This design was run with a modified .lib file in place of the original IHP SG13G2 PDK's. Gate delays, capacitances and power were changed (see the excerpt below), so these are not the results of the original IHP SG13G2. The PDK's .lef, .gds and wire RC files are unchanged.

File: src/rtl/alu_rr_arbiter.sv
// Round-robin arbiter sharing one combinational ALU between two valid/ready requesters.
// Optional opcode legality check enabled by defining ALU_ARB_OPCHK_EN (adds the err output).
module alu_rr_arbiter #(
    parameter int ALU_LAT = 1,
    parameter int W       = 16
) (
    input  logic         clk,
    input  logic         rst,

    input  logic         req0_valid,
    output logic         req0_ready,
    input  logic [W-1:0] req0_a,
    input  logic [W-1:0] req0_b,
    input  logic [4:0]   req0_code,

    input  logic         req1_valid,
    output logic         req1_ready,
    input  logic [W-1:0] req1_a,
    input  logic [W-1:0] req1_b,
    input  logic [4:0]   req1_code,

    output logic         rsp0_valid,
    input  logic         rsp0_ready,
    output logic [W-1:0] rsp0_c,
    output logic         rsp0_vout,
    output logic         rsp0_cout,

    output logic         rsp1_valid,
    input  logic         rsp1_ready,
    output logic [W-1:0] rsp1_c,
    output logic         rsp1_vout,
    output logic         rsp1_cout,

    output logic [W-1:0] alu_a,
    output logic [W-1:0] alu_b,
    output logic [4:0]   alu_code,
    output logic         alu_coe,
    input  logic [W-1:0] alu_c,
    input  logic         alu_vout,
    input  logic         alu_cout,

    output logic         busy
`ifdef ALU_ARB_OPCHK_EN
    ,
    output logic         err
`endif
);

    localparam int CW = (ALU_LAT > 1) ? $clog2(ALU_LAT) : 1;

    typedef enum logic [1:0] {IDLE, EXEC, RESP} state_t;

    state_t         state, state_nxt;
    logic           last_grant;
    logic [CW-1:0]  cnt;

    logic           any_valid;
    logic           grant;
    logic           accept;
    logic           code_ok;
    logic           rsp_release;
    logic [W-1:0]   sel_a;
    logic [W-1:0]   sel_b;
    logic [4:0]     sel_code;

    // Contention goes to whichever port was not served last.
    always_comb begin
        grant = 1'b0;
        if (req0_valid && req1_valid)
            grant = ~last_grant;
        else if (req1_valid)
            grant = 1'b1;
    end

    assign any_valid   = req0_valid | req1_valid;
    assign accept      = (state == IDLE) && any_valid;
    assign req0_ready  = accept && !grant;
    assign req1_ready  = accept && grant;
    assign busy        = (state != IDLE);
    assign sel_a       = grant ? req1_a    : req0_a;
    assign sel_b       = grant ? req1_b    : req0_b;
    assign sel_code    = grant ? req1_code : req0_code;
    assign rsp_release = last_grant ? rsp1_ready : rsp0_ready;

`ifdef ALU_ARB_OPCHK_EN
    function automatic logic code_legal(input logic [4:0] code);
        case (code)
            5'b00000, 5'b00001, 5'b00010, 5'b00011, 5'b00100, 5'b00101,
            5'b01000, 5'b01001, 5'b01010, 5'b01100,
            5'b10000, 5'b10001, 5'b10010, 5'b10011,
            5'b11000, 5'b11001, 5'b11010, 5'b11011, 5'b11100, 5'b11101:
                return 1'b1;
            default:
                return 1'b0;
        endcase
    endfunction

    assign code_ok = code_legal(sel_code);
`else
    assign code_ok = 1'b1;
`endif

    always_comb begin
        state_nxt = state;
        case (state)
            IDLE:    if (accept) state_nxt = code_ok ? EXEC : RESP;
            EXEC:    if (cnt == '0) state_nxt = RESP;
            RESP:    if (rsp_release) state_nxt = IDLE;
            default: state_nxt = IDLE;
        endcase
    end

    // last_grant doubles as the owner of the in-flight operation until it is released.
    always_ff @(posedge clk) begin
        if (rst) begin
            state      <= IDLE;
            last_grant <= 1'b1;
            cnt        <= '0;
            alu_a      <= '0;
            alu_b      <= '0;
            alu_code   <= '0;
            alu_coe    <= 1'b1;
            rsp0_valid <= 1'b0;
            rsp0_c     <= '0;
            rsp0_vout  <= 1'b0;
            rsp0_cout  <= 1'b0;
            rsp1_valid <= 1'b0;
            rsp1_c     <= '0;
            rsp1_vout  <= 1'b0;
            rsp1_cout  <= 1'b0;
`ifdef ALU_ARB_OPCHK_EN
            err        <= 1'b0;
`endif
        end else begin
            state <= state_nxt;
            case (state)
                IDLE: begin
                    if (accept) begin
                        last_grant <= grant;
                        if (code_ok) begin
                            alu_a    <= sel_a;
                            alu_b    <= sel_b;
                            alu_code <= sel_code;
                            alu_coe  <= 1'b0;
                            cnt      <= CW'(ALU_LAT - 1);
                        end else begin
                            if (grant) begin
                                rsp1_valid <= 1'b1;
                                rsp1_c     <= '0;
                                rsp1_vout  <= 1'b0;
                                rsp1_cout  <= 1'b0;
                            end else begin
                                rsp0_valid <= 1'b1;
                                rsp0_c     <= '0;
                                rsp0_vout  <= 1'b0;
                                rsp0_cout  <= 1'b0;
                            end
`ifdef ALU_ARB_OPCHK_EN
                            err <= 1'b1;
`endif
                        end
                    end
                end
                EXEC: begin
                    if (cnt == '0) begin
                        alu_coe <= 1'b1;
                        if (last_grant) begin
                            rsp1_valid <= 1'b1;
                            rsp1_c     <= alu_c;
                            rsp1_vout  <= alu_vout;
                            rsp1_cout  <= alu_cout;
                        end else begin
                            rsp0_valid <= 1'b1;
                            rsp0_c     <= alu_c;
                            rsp0_vout  <= alu_vout;
                            rsp0_cout  <= alu_cout;
                        end
                    end else begin
                        cnt <= cnt - CW'(1);
                    end
                end
                RESP: begin
                    if (rsp_release) begin
                        if (last_grant)
                            rsp1_valid <= 1'b0;
                        else
                            rsp0_valid <= 1'b0;
`ifdef ALU_ARB_OPCHK_EN
                        err <= 1'b0;
`endif
                    end
                end
                default: ;
            endcase
        end
    end

endmodule

File: config.mk
export PLATFORM = ihp-sg13g2
export DESIGN_NAME = alu_rr_arbiter
export DESIGN_NICKNAME = d
export VERILOG_FILES = /design/src/rtl/alu_rr_arbiter.sv
export SDC_FILE = /design/constraint.sdc
export NUM_CORES = 1
export LEC_CHECK = 0
export ABC_AREA = 1
export BUFFER_PORTS_ARGS = -buffer_cell sg13g2_buf_2
export CORE_MARGIN = 24
export CORE_UTILIZATION = 47
export CTS_BUF_LIST = sg13g2_buf_2
export CTS_CLUSTER_SIZE = 5
export DETAILED_ROUTE_END_ITERATION = 10
export LIB_FILES = /design/modified/sg13g2_stdcell_typ_1p20V_25C.lib
export PLACE_DENSITY = 0.79
export SYNTH_ARGS = -nofsm -noshare
export SYNTH_HDL_FRONTEND = slang
export SYNTH_SLANG_ARGS = --single-unit
export TNS_END_PERCENT = 10
File: constraint.sdc
create_clock -name clk -period 1.02 [get_ports clk]
set_input_delay 0.153 -clock clk [delete_from_list [all_inputs] [get_ports clk]]
set_output_delay 0.153 -clock clk [all_outputs]
set_load 0.02 [all_outputs]
File: ihp-sg13g2_excerpts/config.mk
# Some lines of ihp-sg13g2/config.mk
# A value set with ?= is a default, which the design's own settings replace.
export DONT_USE_CELLS += \
sg13g2_lgcp_1 \
sg13g2_sighold \
sg13g2_slgcp_1 \
sg13g2_dfrbp_2
export MIN_ROUTING_LAYER    ?= Metal2
export MAX_ROUTING_LAYER    ?= Metal5
File: ihp-sg13g2_excerpts/tech.lef
# Some lines of ihp-sg13g2/lef/sg13g2_tech.lef
LAYER Metal2
  TYPE ROUTING ;
  DIRECTION VERTICAL ;
  PITCH 0.48 ;
  WIDTH 0.20 ;
END Metal2
LAYER Metal3
  TYPE ROUTING ;
  DIRECTION HORIZONTAL ;
  PITCH 0.42 ;
  WIDTH 0.20 ;
END Metal3
LAYER Metal4
  TYPE ROUTING ;
  DIRECTION VERTICAL ;
  PITCH 0.48 ;
  WIDTH 0.20 ;
END Metal4
LAYER Metal5
  TYPE ROUTING ;
  DIRECTION HORIZONTAL ;
  PITCH 0.42 ;
  WIDTH 0.20 ;
END Metal5
# Some lines of ihp-sg13g2/lef/sg13g2_stdcell.lef
SITE CoreSite
  CLASS CORE ;
  SIZE 0.48 BY 3.78 ;
END CoreSite
File: ihp-sg13g2_excerpts/setRC.tcl
# Some lines of ihp-sg13g2/setRC.tcl
# Resistance in kohm and capacitance in pF, per um of wire. Final timing uses extracted values instead.
set_layer_rc -layer Metal2 -resistance 2.53519E-03 -capacitance 1.69121E-04
set_layer_rc -layer Metal3 -resistance 1.54329E-03 -capacitance 1.82832E-04
set_layer_rc -layer Metal4 -resistance 6.31424E-04 -capacitance 1.66454E-04
set_layer_rc -layer Metal5 -resistance 6.84051E-04 -capacitance 8.57431E-05
set_wire_rc -signal -resistance 2.07259E-03 -capacitance 1.73072E-04
set_wire_rc -clock -resistance 2.48603E-03 -capacitance 1.44812E-04
File: ihp-sg13g2_excerpts/modified/cells.lib
/* modified .lib (not the original values) */
/* An excerpt, not the whole library; the values are the modified ones that the flow read. Cells:
   for some kinds of gate, the type with the most instances after synthesis of the first run. It
   also covers part of the worst setup path after layout of the first run. Some of that path's arcs
   have their delay table, with only the index points near the path's slews and loads. The other
   tables are samples, cut to their first index points. Other cells, attributes and tables are
   omitted. */
/* /design/modified/sg13g2_stdcell_typ_1p20V_25C.lib (modified) */
library (sg13g2_stdcell_typ_1p20V_25C) {
  delay_model : table_lookup;
  capacitive_load_unit (1,pf);
  leakage_power_unit : "1pW";
  time_unit : "1ns";
  voltage_unit : "1V";
  input_threshold_pct_fall : 50;
  input_threshold_pct_rise : 50;
  nom_voltage : 1.2;
  output_threshold_pct_fall : 50;
  output_threshold_pct_rise : 50;
  slew_lower_threshold_pct_fall : 20;
  slew_lower_threshold_pct_rise : 20;
  slew_upper_threshold_pct_fall : 80;
  slew_upper_threshold_pct_rise : 80;
  power_lut_template (POWER_7x7ds1) {
    variable_1 : input_transition_time;
    variable_2 : total_output_net_capacitance;
  }
  lu_table_template (TIMING_DELAY_7x7ds1) {
    variable_1 : input_net_transition;
    variable_2 : total_output_net_capacitance;
  }
  power_lut_template (passive_POWER_7x1ds1) {
    variable_1 : input_transition_time;
  }
  cell (sg13g2_a21oi_1) {
    area : 9.072;
    cell_leakage_power : 265.587;
    pin (Y) {
      direction : "output";
      function : "!((A1*A2)+B1)";
      max_capacitance : 0.3;
      timing () {
        related_pin : "A1";
        timing_sense : negative_unate;
        timing_type : combinational;
        cell_rise (TIMING_DELAY_7x7ds1) {
          index_1 ("0.0186, 0.0966, 0.174");
          index_2 ("0.001, 0.0234");
          values ( \
            "0.0520703, 0.19836", \
            "0.0806391, 0.23439", \
            "0.0962776, 0.264682" \
          );
        }
      }
    }
    pin (A1) {
      direction : "input";
      capacitance : 0.00403865;
    }
    pin (A2) {
      direction : "input";
      capacitance : 0.00408632;
    }
    pin (B1) {
      direction : "input";
      capacitance : 0.00385691;
    }
  }
  cell (sg13g2_buf_2) {
    area : 9.072;
    cell_leakage_power : 281.395;
    pin (X) {
      direction : "output";
      function : "A";
      max_capacitance : 0.6;
    }
    pin (A) {
      direction : "input";
      capacitance : 0.00256687;
    }
  }
  cell (sg13g2_buf_8) {
    area : 23.5872;
    pin (X) {
      direction : "output";
      function : "A";
      max_capacitance : 2.4;
      timing () {
        related_pin : "A";
        timing_sense : positive_unate;
        timing_type : combinational;
        cell_rise (TIMING_DELAY_7x7ds1) {
          index_1 ("0.0186, 0.0966");
          index_2 ("0.001, 0.1872");
          values ( \
            "0.0692793, 0.159602", \
            "0.116161, 0.207942" \
          );
        }
      }
    }
    pin (A) {
      direction : "input";
      capacitance : 0.00839446;
    }
  }
  cell (sg13g2_dfrbpq_1) {
    area : 48.9888;
    cell_leakage_power : 719.828;
    pin (Q) {
      direction : "output";
      function : "IQ";
      max_capacitance : 0.3;
    }
    pin (CLK) {
      direction : "input";
      capacitance : 0.00293586;
      internal_power () {
        rise_power (passive_POWER_7x1ds1) {
          index_1 ("0.0186, 0.0966, 0.174");
          values ( \
            "0.0107154, 0.0103407, 0.0103663" \
          );
        }
      }
    }
    pin (D) {
      direction : "input";
      capacitance : 0.0015048;
    }
    pin (RESET_B) {
      direction : "input";
      capacitance : 0.00539186;
    }
    ff (IQ,IQN) {
      clear : "RESET_B'";
      clocked_on : "CLK";
      next_state : "D";
    }
  }
  cell (sg13g2_dfrbpq_2) {
    area : 50.8032;
    pin (Q) {
      direction : "output";
      function : "IQ";
      max_capacitance : 0.6;
      timing () {
        related_pin : "CLK";
        timing_sense : non_unate;
        timing_type : rising_edge;
        cell_rise (TIMING_DELAY_7x7ds1) {
          index_1 ("0.0186, 0.0966");
          index_2 ("0.001, 0.0468");
          values ( \
            "0.227771, 0.325373", \
            "0.278838, 0.376428" \
          );
        }
      }
    }
    pin (CLK) {
      direction : "input";
      capacitance : 0.0029458;
    }
    pin (D) {
      direction : "input";
      capacitance : 0.00150868;
    }
    pin (RESET_B) {
      direction : "input";
      capacitance : 0.00543856;
    }
    ff (IQ,IQN) {
      clear : "RESET_B'";
      clocked_on : "CLK";
      next_state : "D";
    }
  }
  cell (sg13g2_inv_1) {
    area : 5.4432;
    cell_leakage_power : 99.5451;
    pin (Y) {
      direction : "output";
      function : "!(A)";
      max_capacitance : 0.3;
      timing () {
        related_pin : "A";
        timing_sense : negative_unate;
        timing_type : combinational;
        cell_rise (TIMING_DELAY_7x7ds1) {
          index_1 ("0.0186, 0.0966, 0.174");
          index_2 ("0.001, 0.0234, 0.039");
          values ( \
            "0.0217986, 0.0899907, 0.135825", \
            "0.0422234, 0.135022, 0.182683", \
            "0.0524269, 0.170692, 0.223911" \
          );
        }
      }
      internal_power () {
        related_pin : "A";
        rise_power (POWER_7x7ds1) {
          index_1 ("0.0186, 0.0966, 0.174");
          index_2 ("0.001, 0.0234");
          values ( \
            "0.00212572, 0.00273354", \
            "0.00212509, 0.00239519", \
            "0.00238196, 0.00231721" \
          );
        }
      }
    }
    pin (A) {
      direction : "input";
      capacitance : 0.00324022;
    }
  }
  cell (sg13g2_nand2_1) {
    area : 7.2576;
    cell_leakage_power : 185.24;
    pin (Y) {
      direction : "output";
      function : "!(A*B)";
      max_capacitance : 0.3;
      internal_power () {
        related_pin : "B";
        rise_power (POWER_7x7ds1) {
          index_1 ("0.0186, 0.0966, 0.174");
          index_2 ("0.001, 0.0234, 0.039");
          values ( \
            "0.00199488, 0.00214576, 0.00212052", \
            "0.00183887, 0.00200654, 0.00201186", \
            "0.00195784, 0.00194348, 0.00198143" \
          );
        }
      }
    }
    pin (A) {
      direction : "input";
      capacitance : 0.00271277;
    }
    pin (B) {
      direction : "input";
      capacitance : 0.00279943;
    }
  }
  cell (sg13g2_nand2_2) {
    area : 10.8864;
    pin (Y) {
      direction : "output";
      function : "!(A*B)";
      max_capacitance : 0.6;
      timing () {
        related_pin : "A";
        timing_sense : negative_unate;
        timing_type : combinational;
        cell_rise (TIMING_DELAY_7x7ds1) {
          index_1 ("0.0186, 0.0966, 0.174");
          index_2 ("0.001, 0.0468");
          values ( \
            "0.021467, 0.0910278", \
            "0.0409205, 0.13582", \
            "0.05032, 0.171111" \
          );
        }
        cell_fall (TIMING_DELAY_7x7ds1) {
          index_1 ("0.0186, 0.0966");
          index_2 ("0.001, 0.0468, 0.078");
          values ( \
            "0.029147, 0.134911, 0.204734", \
            "0.0510974, 0.178379, 0.249051" \
          );
        }
      }
    }
    pin (A) {
      direction : "input";
      capacitance : 0.00525612;
    }
    pin (B) {
      direction : "input";
      capacitance : 0.00537034;
    }
  }
  cell (sg13g2_nor2_1) {
    area : 7.2576;
    cell_leakage_power : 163.359;
    pin (Y) {
      direction : "output";
      function : "!(A+B)";
      max_capacitance : 0.3;
    }
    pin (A) {
      direction : "input";
      capacitance : 0.00364882;
    }
    pin (B) {
      direction : "input";
      capacitance : 0.00350287;
    }
  }
  cell (sg13g2_nor2b_2) {
    area : 12.7008;
    pin (Y) {
      direction : "output";
      function : "!(A+!B_N)";
      max_capacitance : 0.6;
      timing () {
        related_pin : "B_N";
        timing_sense : positive_unate;
        timing_type : combinational;
        cell_rise (TIMING_DELAY_7x7ds1) {
          index_1 ("0.0186, 0.0966, 0.174");
          index_2 ("0.001, 0.0468");
          values ( \
            "0.086413, 0.23538", \
            "0.128242, 0.27734", \
            "0.156013, 0.305983" \
          );
        }
      }
    }
    pin (A) {
      direction : "input";
      capacitance : 0.00680598;
    }
    pin (B_N) {
      direction : "input";
      capacitance : 0.00321656;
    }
  }
  cell (sg13g2_o21ai_1) {
    area : 9.072;
    cell_leakage_power : 170.964;
    pin (Y) {
      direction : "output";
      function : "!((A1+A2)*B1)";
      max_capacitance : 0.3;
      timing () {
        related_pin : "A1";
        timing_sense : negative_unate;
        timing_type : combinational;
        cell_rise (TIMING_DELAY_7x7ds1) {
          index_1 ("0.0186, 0.0966");
          index_2 ("0.001, 0.0234");
          values ( \
            "0.098257, 0.328732", \
            "0.140162, 0.376367" \
          );
        }
      }
    }
    pin (A1) {
      direction : "input";
      capacitance : 0.00472017;
    }
    pin (A2) {
      direction : "input";
      capacitance : 0.00467684;
    }
    pin (B1) {
      direction : "input";
      capacitance : 0.00449348;
    }
  }
  cell (sg13g2_tiehi) {
    area : 7.2576;
    cell_leakage_power : 141.101;
    pin (L_HI) {
      direction : "output";
      function : "1";
    }
  }
}
Results with the modified .lib:
* Cells and area after synthesis of the first run, for the excerpt's cell types
** Cells by type
- nand2_1 :: number 127, total area 921.7 um2
- dfrbpq_1 :: number 79, total area 3870.1 um2
- inv_1 :: number 67, total area 364.7 um2
- nand2_2 :: number 55, total area 598.8 um2
- a21oi_1 :: number 36, total area 326.6 um2
- nor2_1 :: number 26, total area 188.7 um2
- buf_2 :: number 13, total area 117.9 um2
- buf_8 :: number 11, total area 259.5 um2
- o21ai_1 :: number 2, total area 18.1 um2
- tiehi :: number 1, total area 7.3 um2
- types not in the excerpt (10) :: number 121, total area 1257.4 um2
- total :: number 538, total area 7930.7 um2

* Slew, load and delay along the final worst setup path of the first run
Loads are pin plus wire capacitance. Wire resistance can move a delay away from a plain table lookup.
** Launch
- Kind :: reg-to-output
- Launch clock arrival :: 0.4091 ns
** Arcs
- dfrbpq_2 :: timing arc CLK -> Q, edges rise -> rise, input wire delay 0.0000 ns, input transition 0.0830 ns, fanout 2, load capacitance 0.0125 pF, arc delay 0.2945 ns, arrival at the output 0.7036 ns
- nand2_2 :: timing arc A -> Y, edges rise -> fall, input wire delay 0.0002 ns, input transition 0.0533 ns, fanout 2, load capacitance 0.0107 pF, arc delay 0.0633 ns, arrival at the output 0.7671 ns
- nand2_2 :: timing arc A -> Y, edges fall -> rise, input wire delay 0.0002 ns, input transition 0.0503 ns, fanout 2, load capacitance 0.0205 pF, arc delay 0.0631 ns, arrival at the output 0.8304 ns
- buf_8 :: timing arc A -> X, edges rise -> rise, input wire delay 0.0004 ns, input transition 0.0597 ns, fanout 2, load capacitance 0.0184 pF, arc delay 0.1024 ns, arrival at the output 0.9332 ns
- buf_8 :: timing arc A -> X, edges rise -> rise, input wire delay 0.0004 ns, input transition 0.0302 ns, fanout 2, load capacitance 0.0137 pF, arc delay 0.0824 ns, arrival at the output 1.0160 ns
- buf_8 :: timing arc A -> X, edges rise -> rise, input wire delay 0.0001 ns, input transition 0.0258 ns, fanout 2, load capacitance 0.0105 pF, arc delay 0.0782 ns, arrival at the output 1.0944 ns
- nor2b_2 :: timing arc B_N -> Y, edges rise -> rise, input wire delay 0.0002 ns, input transition 0.0238 ns, fanout 1, load capacitance 0.0113 pF, arc delay 0.1227 ns, arrival at the output 1.2172 ns
- buf_8 :: timing arc A -> X, edges rise -> rise, input wire delay 0.0001 ns, input transition 0.0748 ns, fanout 1, load capacitance 0.0284 pF, arc delay 0.1163 ns, arrival at the output 1.3336 ns
** End of the path
- Data arrival time :: 1.3345 ns
- Data required time :: 0.8670 ns
- Path slack :: -0.4675 ns

Results with the modified .lib:
==> summary.md, run 1 <==
| Metric | Value |
|---|---|
| Status | complete, but fails checks |
| Failing checks | fanout limit, setup timing |
| WL Metal2 | 13100 µm |
| CP max stage delay | 0.29 ns |
| Tot GR Track Use | 8.96% |
| CTS tree | built |
| Longest Clk Path Bufs | 2 |
| Fin Setup TNS | -17.06 ns |
| Worst Path Buf+Inv | 4 |
| Vias per Instance | 4.99 |
| CP startpoint kind | flop |
| Gr ovfl total | 0 |
| CORE AREA | 0.0162 mm² |
| # diodes | 0 |
| Synth top area share | 48.8% |
| Critical Path Most Common Cell | buf_8 |
| Dpl cells | 838 |
| Final period utilization | 146% |
| Final Hold Violating Endpoints | 0 |
| YS warnings | 1 |
| Crit path max-delay family | buffers and inverters |
| Type of the most critical hold path | input port to flop |
| Filler Cell Count | 714 |
| RePlAce Congestion | 0.593 |
| Slowest CP cell | dfrbpq_2 |
| First-pass GRT wire length | 31300 µm |
| Max IR drop VDD | 6.29 mV |
| DIE AREA | 0.0316 mm² |
| Final-report max-slew violation count | 0 |
| CTS Sinks | 79 |
| Crit-path cells | nand2_2 > nand2_2 > buf_8 > buf_8 > buf_8 > nor2b_2 > buf_8 |
| Synth top area cells | dfrbpq_1 (49%), nand2_1 (12%), nand2_2 (7.5%) |
| Post-synthesis cell type count | 20 |
| CTS buffer count | 17 |
| Site Rows | 33 |
| #FFs+latches synth | 79 |
| Tap Cells | 0 |
| Max FO, Critical Path | 2 |
| I/O pin total | 177 |
| Final Net Count | 991 |
| Fin worst setup slack | -0.468 ns |
| DR vias | 4453 |
| Fin util | 75.4% |
| Die width | 178 µm |
| Arr. time, crit path | 1.33 ns |
| Residual DRC | 0 |
| RSZ-0062 raised after global routing | true |
| Die Span Y | 178 µm |
| Cells after Synth | 538 |
| Initial DRC count | 207 |
| Synthesis-to-finish area growth | 53.6% |
| Avg WL per Cell | 25.3 µm |
| H-tree level count | 4 |
| Final setup violation count | 85 |
| Flop2flop setup slack | -0.39 ns |
| # port buffers | 176 |
| Number of max-cap violations | 0 |
| Max-fanout violation count | 1 |
| Seq. cell area | 0.00396 mm² |
| Post-Syn Area | 0.00793 mm² |
| Static Leak | 741 nW |
| Initial antenna violation count | 0 |
| Metal3 wire len | 8570 µm |
| Final Instance Count excl. Fillers | 892 |
| Slew @ Worst Pin | 0.223 ns |
| Largest net degree at the start of global routing | 17 |
| Slew headroom | 91.1% |
| Skew final | 0.0250 ns |
| Pre-CTS setup slack | -0.304 ns |
| WL Metal4 | 914 µm |
| Synth area leader | dfrbpq_1 |
| Crit. End Element | output port |
| Drt pass-1 iters | 4 |
| CP Class | flop to output port |
| Initial Utilization | 49.1% |
| Area of the multi-input gates | 0.00323 mm² |
| Fin crit period | 1.49 ns |
| F_max | 672 MHz |
| Layout cell share with drive strength beyond 1 | 43.6% |
| PD cells | 626 mW/mm² |
| DP Wirelength | 16600 µm |
| Sequential element share of the synthesized area | 48.8% |
| Worst-path clk slew | 0.09 ns |
| Vias in the first global route | 4540 |
| Syn_area_per_cell | 14.7 µm² |
| Drt total wl | 22600 µm |
| Clk Latency, worst-skew pair | 0.42 ns |
| Clk root buf | buf_2 |
| Routed Antenna Nets | 0 |
| Critical Path RT | 0.87 ns |
## path summary, 6_finish.rpt
check / endpoint / from / cells after the start
setup / recovery: req0_ready / last_grant$_SDFFE_PP1P_ / 7
hold / removal: alu_code[2]$_SDFFE_PP0P_ / req0_code[2] / 7
setup reg to reg: alu_a[1]$_SDFFE_PP0P_ / last_grant$_SDFFE_PP1P_ / 8
hold reg to reg: rsp0_vout$_SDFFE_PP0P_ / rsp0_vout$_SDFFE_PP0P_ / 2
## layout by cell type, fill, tap and decap left out, drive strengths merged, types with 24 or more instances in the layout
cell	netlist	routed
nor2	29	29
buf	35	288
dfrbpq	79	79
a21oi	36	36
nand2	182	182
a21o	24	24
inv	71	72
nand3	36	36
tiehi	1	79
## tightest hold or removal path: cells and delay by family
family	cells	cell delay (ns)
buffers and inverters	2	0.10
and+or+nand+nor	5	0.19
## power by group
part,total (mW),internal [mW],switching [mW]
Combinational,2.04,1.15,0.890
Clock,1.12,0.405,0.714
Sequential,4.47,4.35,0.117
Total,7.63,5.91,1.72
## metrics by stage
step	area, µm²	hold slack, ns	power [mW]
finish	12200	0.0573	7.63
global route	12200	0.000924	7.94
CTS	11400	0.0174	7.31
detailed placement	10500	0.378	6.07
global placement	10500	0.373	6.03
floorplan	8530	0.297	5.41
## area by class of cell
type	instances	area share [%]
Tie cell	79	4.71
Multi-Input combinational cell	352	26.5
Inverter	71	3.31
Sequential cell	79	32.5
Timing Repair Buffer	293	31.7
Clock inverter	1	0.0447
Clock buffer	17	1.27
## Yosys cell counts
library cell and count:
nand2_1 127, dfrbpq_1 79, inv_1 67, nand2_2 55, a21oi_1 36, nand3_1 36, nor2_1 26, a21o_1 24
nor2b_1 22, nor3_1 21, buf_2 13, buf_8 11, buf_1 7, inv_2 3, nor2_2 3, buf_16 2
buf_4 2, o21ai_1 2, inv_4 1, tiehi 1
## flip-flops by register name, indices dropped and copies added (netlist names), 2 cells and up
signal and cells:
alu_a 16, alu_b 16, alu_code 5, rsp0_c 16
rsp1_c 16, state 2
## cells by family after synthesis
group	after synthesis	synth area share, %
and+or+nand+nor	290	31.0
buffers and inverters	106	11.9
other	1	0.0915
AOI/OAI and AO/OA	62	8.19
DFF	79	48.8
## repair_timing
item	4_1_cts	5_1_grt
hold endpoints to repair	36	4
resized for setup	51	105
setup buffers	16	2
setup endpoints to repair	123	157
pin swaps	12	6
hold buffers	18	4
## per-layer routing
layer / track usage (%) / part of all wire [%]
Metal2: 23.8 / 58
Metal3: 13.0 / 38
Metal5: 0 / 0.031
Metal4: 0.302 / 4.0
Power figures use the tool's default switching activity.
==> run 2: changes to the inputs <==
--- a/config.mk
+++ b/config.mk
@@ -7,13 +7,14 @@
 export LEC_CHECK = 0
 export ABC_AREA = 1
 export BUFFER_PORTS_ARGS = -buffer_cell sg13g2_buf_2
-export CORE_MARGIN = 24
-export CORE_UTILIZATION = 47
+export CORE_MARGIN = 22
+export CORE_UTILIZATION = 52
 export CTS_BUF_LIST = sg13g2_buf_2
 export CTS_CLUSTER_SIZE = 5
 export DETAILED_ROUTE_END_ITERATION = 10
 export LIB_FILES = /design/modified/sg13g2_stdcell_typ_1p20V_25C.lib
-export PLACE_DENSITY = 0.79
+export PLACE_DENSITY = 0.83
+export SLEW_MARGIN = 25
 export SYNTH_ARGS = -nofsm -noshare
 export SYNTH_HDL_FRONTEND = slang
 export SYNTH_SLANG_ARGS = --single-unit
==> constraint.sdc (replaced) <==
create_clock -name clk -period 1.7 [get_ports clk]
set_input_delay 0.255 -clock clk [delete_from_list [all_inputs] [get_ports clk]]
set_output_delay 0.255 -clock clk [all_outputs]
set_load 0.02 [all_outputs]
Results with the modified .lib:
==> summary.md, run 2 (synthesis results as in run 1) <==
| Metric | Value |
|---|---|
| Fin crit period | 1.54 ns |
| Seq. cell area | 0.00387 mm² (was 0.00396 mm²) |
| Residual DRC | 0 (unchanged) |
| Final-report max-slew violation count | 0 (unchanged) |
| Crit path max-delay family | flip-flops (was buffers and inverters) |
| CP max stage delay | 0.30 ns (was 0.29 ns) |
| Area of the multi-input gates | 0.00311 mm² (was 0.00323 mm²) |
| Initial Utilization | 53.1% (was 49.1%) |
| PD cells | 404 mW/mm² (was 626 mW/mm²) |
| Slew @ Worst Pin | 0.308 ns (was 0.223 ns) |
| Drt total wl | 18300 µm (was 22600 µm) |
| Largest net degree at the start of global routing | 17 (unchanged) |
| Layout cell share with drive strength beyond 1 | 31.7% (was 43.6%) |
| I/O pin total | 177 (unchanged) |
| Die width | 167 µm (was 178 µm) |
| CORE AREA | 0.0149 mm² (was 0.0162 mm²) |
| RePlAce Congestion | 0.574 (was 0.593) |
| Max-fanout violation count | 1 (unchanged) |
| Fin Setup TNS | 0 ns (was -17.06 ns) |
| Routed Antenna Nets | 0 (unchanged) |
| Dpl cells | 810 (was 838) |
| Placed cell areas | 0.00995 mm² (was 0.0105 mm²) |
| Status | complete, but fails checks (unchanged) |
| Die Span Y | 167 µm (was 178 µm) |
| Final Instance Count excl. Fillers | 832 (was 892) |
| Slowest CP cell | dfrbpq_1 (was dfrbpq_2) |
| Worst path depth | 5 (was 7) |
| Crit-path cells | nor2_1 > nand2_2 > buf_2 > nor2b_1 > buf_2 (was nand2_2 > nand2_2 > buf_8 > buf_8 > buf_8 > nor2b_2 > buf_8) |
| Max FO, Critical Path | 7 (was 2) |
| H-tree level count | 4 (unchanged) |
| First-pass GRT wire length | 28700 µm (was 31300 µm) |
| Final Net Count | 931 (was 991) |
| Longest Clk Path Bufs | 2 (unchanged) |
| Max IR drop VDD | 7.96 mV (was 6.29 mV) |
| CTS Sinks | 79 (unchanged) |
| F_max | 648 MHz |
| Worst-path clk slew | 0.08 ns (was 0.09 ns) |
| Critical Path RT | 1.44 ns (was 0.87 ns) |
| DR vias | 4107 (was 4453) |
| Clk root buf | buf_2 (unchanged) |
| Clk Latency, worst-skew pair | 0.41 ns (was 0.42 ns) |
| Synthesis-to-finish area growth | 27.9% (was 53.6%) |
| Tot GR Track Use | 8.97% (was 8.96%) |
| Worst Path Buf+Inv | 2 (was 4) |
| Static Leak | 747 nW (was 741 nW) |
| Crit. End Element | output port (unchanged) |
| Commonest non-fill, non-tap cells in the layout | buf_2 (198), nand2_1 (127), tiehi (79) (was buf_2 (159), nand2_1 (109), tiehi (79)) |
| CTS tree | built (unchanged) |
| Avg WL per Cell | 22.0 µm (was 25.3 µm) |
| Slew headroom | 87.7% (was 91.1%) |
| # diodes | 0 (unchanged) |
| Final period utilization | 90.7% |
| Final instance area | 0.0101 mm² (was 0.0122 mm²) |
| Commonest non-fill, non-tap cell in the layout | buf_2 (unchanged) |
| # port buffers | 176 (unchanged) |
| Initial antenna violation count | 0 (unchanged) |
| Initial DRC count | 169 (was 207) |
| FF-to-FF path depth | 7 (was 8) |
| Skew final | 0.0145 ns (was 0.0250 ns) |
| Gr ovfl total | 0 (unchanged) |
| Site Rows | 32 (was 33) |
| Filler Cell Count | 791 (was 714) |
| Vias per Instance | 4.94 (was 4.99) |
| RSZ-0062 raised after global routing | false (was true) |
| Critical Path Most Common Cell | buf_2 (was buf_8) |
| CTS buffer count | 17 (unchanged) |
| CP Class | flop to output port (unchanged) |
| DIE AREA | 0.0281 mm² (was 0.0316 mm²) |
| Final setup violation count | 0 (was 85) |
| Hold path depth | 3 (was 7) |
| Arr. time, crit path | 1.29 ns (was 1.33 ns) |
| Failing checks | fanout limit (was fanout limit, setup timing) |
| CP startpoint kind | flop (unchanged) |
| Tap Cells | 0 (unchanged) |
| Number of max-cap violations | 0 (unchanged) |
| Drt pass-1 iters | 4 (unchanged) |
| Vias in the first global route | 4303 (was 4540) |
| DP Wirelength | 15500 µm (was 16600 µm) |
| Type of the most critical hold path | input port to flop (unchanged) |
| Final Hold Violating Endpoints | 0 (unchanged) |
==> run 2: area by class of cell <==
type / count / area share (%)
clock buffer: 17 / 1.52
clock inverter: 1 / 0.0536
inverter: 71 / 3.92
multi-input combinational: 352 / 30.6
sequential: 79 / 38.2
tie: 79 / 5.65
timing repair buffer: 233 / 20.0
==> run 2: metrics by stage <==
step / worst slack, ns / util [%] / power (mW) / hold WS (ns)
after CTS: 0.0317 / 67.8 / 4.13 / 0.0377
after floorplan: 0.528 / - / 3.24 / 0.399
final: 0.157 / 68.0 / 4.10 / 0.0661
after global routing: 0.0123 / 68.0 / 4.29 / 0.00929
after global placement: 0.311 / 66.7 / 3.49 / 0.378
after detailed placement: 0.253 / 66.7 / 3.51 / 0.385
==> run 2: metal layers <==
layer	global-route usage, %	wire length, µm
Metal2	24.7	10600
Metal3	12.6	7210
Metal4	0.0322	449
Metal5	0	47
==> run 2: repair_timing <==
item / CTS / global route
cloned: 0 / 0
endpoints found under the setup margin: 2 / 2
setup buffers: 1 / 3
resized for setup: 2 / 1
hold buffers: 0 / 0
pin swaps: 1 / 0
==> run 2: worst reg2reg max path, stage delays in order (launching register included) <==
cell      delay, ns
dfrbpq_1       0.30
nor2_1         0.12
nand2_2        0.09
buf_1          0.21
buf_2          0.19
buf_1          0.21
a21o_1         0.17
nor2_1         0.07
==> run 2: worst paths after layout <==
check	from	to	slack, ns
max	state[0]$_SDFFE_PP0P_	req0_ready	0.16
min	alu_c[7]	rsp1_c[7]$_SDFFE_PP0P_	0.07
min reg2reg	rsp0_c[12]$_SDFFE_PP0P_	rsp0_c[12]$_SDFFE_PP0P_	0.41
max reg2reg	state[0]$_SDFFE_PP0P_	alu_a[3]$_SDFFE_PP0P_	0.18
==> run 2: power breakdown <==
group	total, mW	switching (mW)	internal, mW
sequential	2.64	0.0484	2.59
combinational	0.828	0.470	0.357
clock	0.637	0.394	0.243
==> run 3: changes to the inputs <==
--- a/config.mk
+++ b/config.mk
@@ -8,12 +8,12 @@
 export ABC_AREA = 1
 export BUFFER_PORTS_ARGS = -buffer_cell sg13g2_buf_2
 export CORE_MARGIN = 22
-export CORE_UTILIZATION = 52
+export CORE_UTILIZATION = 40
 export CTS_BUF_LIST = sg13g2_buf_2
 export CTS_CLUSTER_SIZE = 5
 export DETAILED_ROUTE_END_ITERATION = 10
 export LIB_FILES = /design/modified/sg13g2_stdcell_typ_1p20V_25C.lib
-export PLACE_DENSITY = 0.83
+export PLACE_DENSITY = 0.66
 export SLEW_MARGIN = 25
 export SYNTH_ARGS = -nofsm -noshare
 export SYNTH_HDL_FRONTEND = slang
Results with the modified .lib:
==> summary.md, run 3 (synthesis results as in run 1) <==
| Metric | Value |
|---|---|
| Final Instance Count excl. Fillers | 847 (was 832) |
| Final Hold Violating Endpoints | 0 (unchanged) |
| CP startpoint kind | flop (unchanged) |
| Worst-path clk slew | 0.08 ns (about the same) |
| CTS tree | built (unchanged) |
| Slew @ Worst Pin | 0.285 ns (was 0.308 ns) |
| Max IR drop VDD | 4.23 mV (was 7.96 mV) |
| Final period utilization | 88.6% (was 90.7%) |
| Max FO, Critical Path | 7 (unchanged) |
| Number of max-cap violations | 0 (unchanged) |
| First-pass GRT wire length | 28700 µm (about the same) |
| F_max | 664 MHz (was 648 MHz) |
| Crit. End Element | output port (unchanged) |
| Fin crit period | 1.51 ns (was 1.54 ns) |
| Initial Utilization | 40.3% (was 53.1%) |
| Clk root buf | buf_2 (unchanged) |
| PD cells | 396 mW/mm² (was 404 mW/mm²) |
| Residual DRC | 0 (unchanged) |
| Die width | 185 µm (was 167 µm) |
| Largest net degree at the start of global routing | 17 (unchanged) |
| Slew headroom | 88.6% (was 87.7%) |
| CORE AREA | 0.0197 mm² (was 0.0149 mm²) |
| WL Metal2 | 10400 µm (was 10600 µm) |
| Final-report max-slew violation count | 0 (unchanged) |
| Commonest non-fill, non-tap cell in the layout | buf_2 (unchanged) |
| RePlAce Congestion | 0.579 (was 0.574) |
| Arr. time, crit path | 1.25 ns (was 1.29 ns) |
| CTS Sinks | 79 (unchanged) |
| Layout cell share with drive strength beyond 1 | 32.3% (was 31.7%) |
| CP Class | flop to output port (unchanged) |
| Dpl cells | 810 (unchanged) |
| # port buffers | 176 (unchanged) |
| I/O pin total | 177 (unchanged) |
| Drt pass-1 iters | 4 (unchanged) |
| Fin Setup TNS | 0 ns (unchanged) |
| Commonest non-fill, non-tap cells in the layout | buf_2 (205), nand2_1 (127), tiehi (79) (was buf_2 (198), nand2_1 (127), tiehi (79)) |
| Type of the most critical hold path | input port to flop (unchanged) |
| CTS buffer count | 17 (unchanged) |
| Vias per Instance | 4.73 (was 4.94) |
| Final setup violation count | 0 (unchanged) |
| Skew final | 0.0167 ns (was 0.0145 ns) |
| Avg WL per Cell | 22.2 µm (was 22.0 µm) |
| Initial antenna violation count | 0 (unchanged) |
| DP Wirelength | 15700 µm (was 15500 µm) |
| RSZ-0062 raised after global routing | false (unchanged) |
| H-tree level count | 4 (unchanged) |
| Final Net Count | 946 (was 931) |
| Site Rows | 37 (was 32) |
| Tot GR Track Use | 7.49% (was 8.97%) |
| Die Span Y | 185 µm (was 167 µm) |
| Gr ovfl total | 0 (unchanged) |
| Failing checks | fanout limit (unchanged) |
| # diodes | 0 (unchanged) |
| Status | complete, but fails checks (unchanged) |
| Final hold slack | 0.0829 ns (was 0.0661 ns) |
| Routed Antenna Nets | 0 (unchanged) |
| Initial DRC count | 146 (was 169) |
| Static Leak | 1410 nW (was 747 nW) |
| Max-fanout violation count | 1 (unchanged) |
| DR vias | 4005 (was 4107) |
| Synthesis-to-finish area growth | 31.9% (was 27.9%) |
| Vias in the first global route | 4314 (was 4303) |
| WL Metal4 | 251 µm (was 449 µm) |
| Tap Cells | 0 (unchanged) |
| Longest Clk Path Bufs | 2 (unchanged) |
| Drt total wl | 18800 µm (was 18300 µm) |
| Metal3 wire len | 8140 µm (was 7210 µm) |
| Critical Path RT | 1.44 ns (about the same) |
| Clk Latency, worst-skew pair | 0.42 ns (was 0.41 ns) |
| DIE AREA | 0.0342 mm² (was 0.0281 mm²) |
run 3: cell type report:
| type | count | area (µm²) |
|---|---|---|
| Timing Repair Buffer | 248 | 2340 |
| Clock inverter | 1 | 5.44 |
| Clock buffer | 17 | 154 |
| Multi-Input combinational cell | 352 | 3110 |
| Inverter | 71 | 397 |
| Tie cell | 79 | 573 |
| Fill cell | 1173 | 9210 |
| Sequential cell | 79 | 3870 |
run 3: final timing paths:
path / start / endpoint / slack [ns] / depth (start not counted)
setup reg to reg: last_grant$_SDFFE_PP1P_ / rsp0_cout$_SDFFE_PP0P_ / 0.22 / 7
setup / recovery: state[1]$_SDFFE_PP0P_ / req0_ready / 0.19 / 5
hold reg to reg: rsp0_c[1]$_SDFFE_PP0P_ / rsp0_c[1]$_SDFFE_PP0P_ / 0.42 / 2
hold / removal: alu_c[2] / rsp0_c[2]$_SDFFE_PP0P_ / 0.08 / 3
run 3: critical path, stage by stage (launching register included):
cell and delay [ns]:
dfrbpq_2 0.31, nor2_2 0.10, nand2_2 0.09, buf_8 0.12, nor2b_1 0.06, buf_2 0.15
run 3: layer usage:
layer	GRT usage (%)	part of all wire, %	up-vias
Metal5	0	0	-
Metal4	0	1.3	0
Metal3	11.6	43	44
Metal2	19.3	55	1708
Metal1	-	-	2253
run 3: what timing repair did:
item,in CTS,in global routing
setup buffers,1,1
hold buffers,0,17
resized for setup,0,3
endpoints found under the hold margin,0,27
setup endpoints to repair,1,2
pin swaps,1,0
run 3: through the flow:
stage / worst slack, ns / power, mW / instance area, µm² / util, %
floorplan: 0.528 / 3.24 / 8500 / -
global placement: 0.259 / 3.52 / 10000 / 50.8
detailed placement: 0.240 / 3.54 / 10000 / 50.8
CTS: 0.0521 / 4.16 / 10200 / 51.7
global route: 0.0221 / 4.35 / 10500 / 53.2
finish: 0.194 / 4.15 / 10500 / 53.2
run 3: power breakdown:
group	total (mW)	switching, mW	internal [mW]
sequential	2.64	0.0499	2.59
clock	0.635	0.391	0.243
combinational	0.872	0.472	0.400
total	4.15	0.914	3.23
